===== src/rtl/srl_sra_multicycle_if.sv =====
// Handshake and data bundle for the multicycle right shifter.
// The master issues operations; the slave (the shifter) returns results.
interface srl_sra_multicycle_if;
    logic        start;
    logic [31:0] operandA;
    logic [4:0]  shamt;
    logic        arith;
    logic [31:0] shiftedNum;
    logic        busy;
    logic        resultReady;

    modport master (
        output start, operandA, shamt, arith,
        input  shiftedNum, busy, resultReady
    );

    modport slave (
        input  start, operandA, shamt, arith,
        output shiftedNum, busy, resultReady
    );
endinterface


===== src/rtl/srl_sra_multicycle.sv =====
// Iterative 32-bit logical/arithmetic right shifter: one shamt bit per clock,
// stages 16, 8, 4, 2, 1, with a start/busy/resultReady handshake.
module srl_sra_multicycle (
    input logic                  i_clock,
    input logic                  i_reset,  // asynchronous, active-low
    srl_sra_multicycle_if.slave  io_bus
);

    typedef enum logic [1:0] {StIdle, StShift, StDone} state_t;

    state_t      r_state;
    state_t      w_state_next;
    logic [31:0] r_work;
    logic [31:0] r_result;
    logic [4:0]  r_shamt;
    logic        r_fill;
    logic [2:0]  r_cnt;
    logic        w_accept;
    logic        w_bit;
    logic [31:0] w_stage;
    logic [31:0] w_work_next;
    logic        w_busy;
    logic        w_ready;

    assign w_accept = io_bus.start && (r_state != StShift);

    // State register
    always_ff @(posedge i_clock or negedge i_reset) begin
        if (!i_reset) begin
            r_state <= StIdle;
        end else begin
            r_state <= w_state_next;
        end
    end

    // Next-state logic
    always_comb begin
        w_state_next = r_state;
        case (r_state)
            StIdle:  if (io_bus.start) w_state_next = StShift;
            StShift: if (r_cnt == 3'd4) w_state_next = StDone;
            StDone:  w_state_next = io_bus.start ? StShift : StIdle;
            default: w_state_next = StIdle;
        endcase
    end

    // Output logic
    always_comb begin
        w_busy  = 1'b0;
        w_ready = 1'b0;
        case (r_state)
            StShift: w_busy  = 1'b1;
            StDone:  w_ready = 1'b1;
            default: ;
        endcase
    end

    // Stage c shifts by 16>>c under control of shamt[4-c]
    always_comb begin
        w_bit   = 1'b0;
        w_stage = r_work;
        case (r_cnt)
            3'd0: begin w_bit = r_shamt[4]; w_stage = {{16{r_fill}}, r_work[31:16]}; end
            3'd1: begin w_bit = r_shamt[3]; w_stage = {{8{r_fill}}, r_work[31:8]};   end
            3'd2: begin w_bit = r_shamt[2]; w_stage = {{4{r_fill}}, r_work[31:4]};   end
            3'd3: begin w_bit = r_shamt[1]; w_stage = {{2{r_fill}}, r_work[31:2]};   end
            3'd4: begin w_bit = r_shamt[0]; w_stage = {r_fill, r_work[31:1]};        end
            default: ;
        endcase
        w_work_next = w_bit ? w_stage : r_work;
    end

    // Fill bit is captured once from the original operand, never from work
    always_ff @(posedge i_clock or negedge i_reset) begin
        if (!i_reset) begin
            r_work   <= '0;
            r_result <= '0;
            r_shamt  <= '0;
            r_fill   <= 1'b0;
            r_cnt    <= '0;
        end else if (w_accept) begin
            r_work  <= io_bus.operandA;
            r_shamt <= io_bus.shamt;
            r_fill  <= io_bus.arith & io_bus.operandA[31];
            r_cnt   <= '0;
        end else if (r_state == StShift) begin
            r_work <= w_work_next;
            if (r_cnt == 3'd4) begin
                r_result <= w_work_next;
            end else begin
                r_cnt <= r_cnt + 3'd1;
            end
        end
    end

    assign io_bus.shiftedNum  = r_result;
    assign io_bus.busy        = w_busy;
    assign io_bus.resultReady = w_ready;

endmodule


===== src/flat_wrapper.sv =====
// flat-port wrapper written by rule: the top's interface ports become plain ports
module srl_sra_multicycle_flat 
  (i_clock, i_reset, io_bus_start, io_bus_operandA, io_bus_shamt, io_bus_arith, io_bus_shiftedNum, io_bus_busy, io_bus_resultReady);
  srl_sra_multicycle_if io_bus_i ();
  input logic i_clock;
  input logic i_reset;
  input wire logic [$bits(io_bus_i.start)-1:0] io_bus_start;
  input wire logic [$bits(io_bus_i.operandA)-1:0] io_bus_operandA;
  input wire logic [$bits(io_bus_i.shamt)-1:0] io_bus_shamt;
  input wire logic [$bits(io_bus_i.arith)-1:0] io_bus_arith;
  output wire logic [$bits(io_bus_i.shiftedNum)-1:0] io_bus_shiftedNum;
  output wire logic [$bits(io_bus_i.busy)-1:0] io_bus_busy;
  output wire logic [$bits(io_bus_i.resultReady)-1:0] io_bus_resultReady;
  assign io_bus_i.start = io_bus_start;
  assign io_bus_i.operandA = io_bus_operandA;
  assign io_bus_i.shamt = io_bus_shamt;
  assign io_bus_i.arith = io_bus_arith;
  assign io_bus_shiftedNum = io_bus_i.shiftedNum;
  assign io_bus_busy = io_bus_i.busy;
  assign io_bus_resultReady = io_bus_i.resultReady;
  srl_sra_multicycle u_core (.i_clock(i_clock), .i_reset(i_reset), .io_bus(io_bus_i));
endmodule

===== config.mk =====
export PLATFORM = ihp-sg13g2
export DESIGN_NAME = srl_sra_multicycle_flat
export DESIGN_NICKNAME = d
export VERILOG_FILES = /design/src/rtl/srl_sra_multicycle_if.sv /design/src/rtl/srl_sra_multicycle.sv /design/src/flat_wrapper.sv
export SDC_FILE = /design/constraint.sdc
export NUM_CORES = 1
export LEC_CHECK = 0
export BUFFER_PORTS_ARGS = -buffer_cell sg13g2_buf_2
export CAP_MARGIN = 20
export CORE_ASPECT_RATIO = 1.4
export CORE_MARGIN = 25
export CORE_UTILIZATION = 55
export CTS_BUF_LIST = sg13g2_buf_8
export DETAILED_ROUTE_END_ITERATION = 7
export PLACE_DENSITY = 0.78
export SYNTH_ARGS = -nofsm -noshare
export SYNTH_HDL_FRONTEND = slang
export SYNTH_SLANG_ARGS = --single-unit

===== constraint.sdc =====
create_clock -name i_clock -period 1.3 [get_ports i_clock]
set_input_delay 0.195 -clock i_clock [delete_from_list [all_inputs] [get_ports i_clock]]
set_output_delay 0.195 -clock i_clock [all_outputs]
set_load 0.05 [all_outputs]

After elaboration in Yosys (flattened, before gate mapping)
Cells that the tools add are included.
Widths: inputs -> output; s select.
{ "word_totals": {"reg_bits": 75, "output_inout_bits": 34, "inputBits": 41} }
{ "op_classes": {"n_reduce_logical": 7, "n_bitwise": 2, "n_eq_ne": 10, "n_mux": 14, "addsub": 1} }
{ "ops": {"columns": ["op", "n"], "rows": [
  ["$pmux 32 s5", 1],
  ["$mux 32", 3],
  ["$mux 3", 3],
  ["$eq 3x2->1 const B", 2],
  ["$pmux 2 s3", 1],
  ["$pmux 1 s5", 1],
  ["$mux 2", 2],
  ["$ne 2x1->1 const B", 2],
  ["$ne 2x2->1 const B", 2],
  ["$reduce_and 2->1", 2],
  ["$add 3x1->3 const B", 1],
  ["$eq 3x1->1 const B", 1],
  ["$eq 3x3->1 const B", 1],
  ["$logic_not 3->1", 1],
  ["$mux 1", 3],
  ["$reduce_and 3->1", 1],
  ["$eq 2x1->1 const B", 1],
  ["$eq 2x2->1 const B", 1],
  ["$logic_not 2->1", 1],
  ["$reduce_bool 2->1", 1],
  ["$and 1x1->1", 1],
  ["$logic_and 1x1->1", 1],
  ["$not 1->1", 1]
]} }

Depth between registers and ports, before layout
{ "depth": {"depth_word": 5, "mapped_depth": 10} }

Worst setup path after synthesis
Ideal clock, no wire load.
{ "synth_path": {"path_type": "reg2reg", "from": "reg u_core.r_cnt[0]", "to": "reg u_core.r_work[23]", "path_stages_with_launch": 8, "path_buffers": 2, "setup_ns": 0.138, "required_ns": 1.162, "arrival_time_ns": 1.019, "path_slack_ns": 0.143, "period_less_slack_ns": 1.157, "path_cell_list": "dfrbpq_1 -> buf_8 -> mux2_1 -> a22oi_1 -> a21oi_2 -> and2_1 -> buf_8 -> a221oi_1"} }
{ "synth_between": {"elab_chain_len": 5, "word_cells_on_any_way": 10} }
{ "synth_lines": {"columns": ["item", "line_no", "source"], "rows": [
  ["start: declaration", "srl_sra_multicycle.sv:17", "logic [2:0] r_cnt;"],
  ["start signal: assignment", "srl_sra_multicycle.sv:91", "r_cnt <= r_cnt + 3'd1;"],
  ["$eq 3x3->1 (tied with other cells)", "srl_sra_multicycle.sv:62", "case (r_cnt)"],
  ["$pmux 32 s5 / $pmux 1 s5 (equally long branches)", "srl_sra_multicycle.sv:62", null],
  ["$mux 32 *", "srl_sra_multicycle.sv:70", "w_work_next = w_bit ? w_stage : r_work;"],
  ["$mux 32 *", "srl_sra_multicycle.sv:86", "end else if (r_state == StShift) begin"],
  ["$mux 32 *", "srl_sra_multicycle.sv:81", "end else if (w_accept) begin"],
  ["end signal: assignment", "srl_sra_multicycle.sv:82", "r_work <= io_bus.operandA;"],
  ["end signal: assignment", "srl_sra_multicycle.sv:87", "r_work <= w_work_next;"],
  ["end: declaration", "srl_sra_multicycle.sv:13", "logic [31:0] r_work;"]
]} }
Mark *: on every way between the ends. The rest lies on a longest branch, timed or not. The select of a mux whose other input is x is not followed.
A chain may end at the register's enable or synchronous reset.

Final worst setup path
{ "layout_path": {"from": "reg u_core.r_cnt[0]", "to": "reg u_core.r_result[13], in the netlist u_core.io_bus.shiftedNum[13]"} }
{ "layout_between": {"elab_chain_len": 3, "word_cells_on_any_way": 9} }
{ "layout_lines": {"columns": ["item", "line_no", "source"], "rows": [
  ["$eq 3x3->1 (tied with other cells)", "srl_sra_multicycle.sv:62, srl_sra_multicycle.sv:88", null],
  ["$pmux 32 s5 / $pmux 1 s5 (equally long branches)", "srl_sra_multicycle.sv:62", null],
  ["$mux 32", "srl_sra_multicycle.sv:70", null],
  ["end signal: assignment", "srl_sra_multicycle.sv:89", "r_result <= w_work_next;"],
  ["end: declaration", "srl_sra_multicycle.sv:14", "logic [31:0] r_result;"]
]} }
Parallel ways exist; a longest one is shown, timed or not.

==> impl_metrics.tcl <==
set metrics [dict create \
    netlist_area_sq_mm 0.008517 \
    maxCapViolations 0 \
    r2r_cells 9 \
    place_congestion 0.5524 \
    wl_metal2_um 11060 \
    core_area_sq_mm 0.01503 \
    grt_use_total_pct 9.587 \
    rsz0062_at_grt "yes" \
    cp_max_fo 8 \
    max_stage_delay_ns 0.23 \
    vias 4908 \
    power_density_mw_per_mm2 1398 \
    dp.cells 700 \
    cts.sinks 75 \
    synthToLayoutAreaGrowth_pct 19.60 \
    highest_layer "Metal5" \
    hp-start "io_bus_arith" \
    placed_area_sq_mm 0.009660 \
    grt_pass1_vias 4645 \
    timing_hold_violations_final 0 \
    cp-start-kind "flip-flop" \
    failed_checks "max-fanout violations" \
    finalClockSkew_ns 0.01579 \
    cp.arrival_ns 1.38 \
    fmax_ghz 0.7875 \
    cts_max_level 4 \
    setup_viol 0 \
    antenna_found_initial 0 \
    cts_tree "built" \
    seq_area_frac_synth_pct 43.14 \
    synth_cell_types 27 \
    critPathMostFrequentCell "buf_8" \
    io_pins 75 \
    p_leak_nw 368.6 \
    min_period_ns 1.270 \
    synth_cells 569 \
    min_path_type "in -> reg" \
    cts.path.max_buffers 2 \
    hold_slack_ns 0.1351 \
    drive_above_1_share_pct 20.97 \
    outcome "finished with violations" \
    metal4_length_um 2114 \
    die-area_sq_mm 0.03061 \
    end_kind "flip-flop" \
    grt_pass1_wl_um 32580 \
    relSlewSlack_pct 89.35 \
    die_y_um 197.2 \
    hpwl_um 17320 \
    numCtsBuffers 17 \
    syn_avg_cell_area_sq_um 14.97 \
    drt_iter0_drc 461 \
    worstSetupPathType "reg -> reg" \
    vias_per_cell 6.770 \
    cp.required_ns 1.41 \
    detail-route-antenna-nets 0 \
    rr_endpoint "u_core.io_bus.shiftedNum[13]$_DFFE_PN0P_" \
    final_cell_area_sq_mm 0.01019 \
    clock_latency_ns 0.24 \
    worstHoldEndpoint "u_core.r_fill$_DFFE_PN0P_" \
    drv_fanout 1 \
    fin_cells 725 \
    slew_viol_final 0 \
    path_clk_slew_ns 0.03 \
    nWellTaps 0 \
    rows 38 \
    drcViolationCount 0 \
    initial_utilization_pct 56.66 \
    antenna_cells 0 \
    portBuffers 74 \
    hold_buffers 0 \
    synth-seq-cells 75 \
    gr-total-overflow 0 \
    final_nets 763 \
    r2r_start "u_core.r_cnt[0]$_DFFE_PN0P_" \
    tightest_slew_ns 0.2671 \
    yosysWarnings 1 \
    slowest_stage "a221oi_1" \
    first_pass_iters 5 \
    grt_max_degree 17 \
    period_share_pct 97.68 \
    wl_per_cell_um 29.42 \
    root_buffer "buf_8" \
    wirelength_um 21330 \
    vdd_drop_max_mv 13.29 \
    dr_wl_metal3_um 8096 \
    synth_fp_nets 610 \
    r2r_setup_slack_ns 0.03 \
    hold_path_depth 3 \
    crit_chain "buf_8 -> buf_4 -> buf_8 -> buf_1 -> nand2_1 -> nand3_1 -> a221oi_1 -> and2_1 -> o21ai_1" \
    synthFlopType "dfrbpq_1" \
    fp.dieW_um 155.2 \
]
==> per-layer routing <==
metal | global-route usage (%) | up-vias
Metal1 | - | 2358
Metal3 | 12.68 | 293
Metal5 | 0 | -
Metal4 | 1.123 | 9
Metal2 | 26.17 | 2248
==> final cells by class <==
| class | instances | area (sq um) |
|---|---|---|
| timing repair buffer | 181 | 1765 |
| inverter | 24 | 139.7 |
| clock inverter | 5 | 27.22 |
| fill | 761 | 4844 |
| sequential | 75 | 3680 |
| multi-input combinational | 423 | 4173 |
| clock buffer | 17 | 401.0 |
==> synth_stat cells (7+ instances only) <==
master,n,share of area [%]
a21oi_1,23,2.5
a221oi_1,36,6.1
and2_1,23,2.5
and3_1,9,1.3
buf_1,17,1.4
buf_2,14,1.5
buf_4,7,1.2
buf_8,9,2.5
dfrbpq_1,75,43
inv_1,21,1.3
mux2_1,24,5.1
nand2_1,96,8.2
nand2b_1,43,4.6
nand3_1,40,4.3
nor2_1,10,0.85
nor2b_1,12,1.3
nor3_1,20,2.1
o21ai_1,68,7.2
==> placed cells by master, fill, tap and decap left out <==
cell type,instances
nand2_1,95
buf_2,92
dfrbpq_1,72
o21ai_1,68
buf_1,66
nand2b_1,41
nand3_1,40
a221oi_1,36
buf_8,30
inv_1,26
mux2_1,24
a21oi_1,22
and2_1,22
nor3_1,19
nor2b_1,11
nor2_1,10
buf_4,10
and3_1,9
a22oi_1,6
nor2_2,4
a21o_1,3
dfrbpq_2,3
nand2b_2,2
inv_2,2
nand2_2,2
a21oi_2,2
nand4_1,2
a21o_2,1
nor2b_2,1
and2_2,1
nor3_2,1
nand3b_1,1
inv_4,1
==> report_power, final <==
group          total, mW  internal (mW)  switching, mW
sequential          5.30           4.69          0.606
clock               1.57          0.961          0.610
combinational       7.38           3.10           4.27
total               14.2           8.76           5.49
==> what timing repair did <==
action	in CTS	in global routing
pin swaps	2	10
endpoints found under the hold margin	0	0
setup endpoints to repair	7	49
setup buffers	0	5
gates resized for setup	5	16
==> how the worst max path moves through the flow <==
stage,to,cells past startpoint,start
floorplan,u_core.r_work[23]$_DFFE_PN0P_,7,u_core.r_cnt[0]$_DFFE_PN0P_
global placement,u_core.r_work[21]$_DFFE_PN0P_,7,u_core.r_cnt[0]$_DFFE_PN0P_
detailed placement,u_core.io_bus.shiftedNum[13]$_DFFE_PN0P_,8,u_core.r_cnt[0]$_DFFE_PN0P_
CTS,u_core.io_bus.shiftedNum[13]$_DFFE_PN0P_,8,u_core.r_cnt[0]$_DFFE_PN0P_
global route,u_core.io_bus.shiftedNum[13]$_DFFE_PN0P_,6,u_core.r_cnt[1]$_DFFE_PN0P_
finish,u_core.io_bus.shiftedNum[13]$_DFFE_PN0P_,9,u_core.r_cnt[0]$_DFFE_PN0P_
==> critical path, delay by kind of cell (launching register included) <==
kind / cells / cell delay, ns
flip-flops: 1 / 0.20
AO/OA/AOI/OAI: 2 / 0.31
AND/OR/NAND/NOR: 3 / 0.31
buffers and inverters: 4 / 0.36
==> flip-flops by register name, indices dropped and copies added (netlist names) <==
| register | flops |
|---|---|
| u_core.r_state | 2 |
| u_core.io_bus.shiftedNum | 32 |
| u_core.r_cnt | 3 |
| u_core.r_work | 32 |
| u_core.r_shamt | 5 |
| u_core.r_fill | 1 |
==> kinds of logic after synthesis <==
logic type	synth area share (%)
simple gates	26.12
buf+inv	8.266
mux	5.113
compound gates	17.36
flops	43.14
==> metrics by stage <==
stage          util [%]  setup WS (ns)    TNS, ns  total power [mW]
6_report          67.77        0.03015          0             14.24
5_1_grt           67.77       -0.01760   -0.02923             15.06
4_1_cts           67.24      -0.002878  -0.002878             14.10
3_5_place_dp      64.27      -0.009435   -0.01741             12.47
3_3_place_gp      64.22        0.02179          0             12.28
2_1_floorplan         -         0.1431          0             10.28
Note: power is estimated with default switching activity, not from simulation.
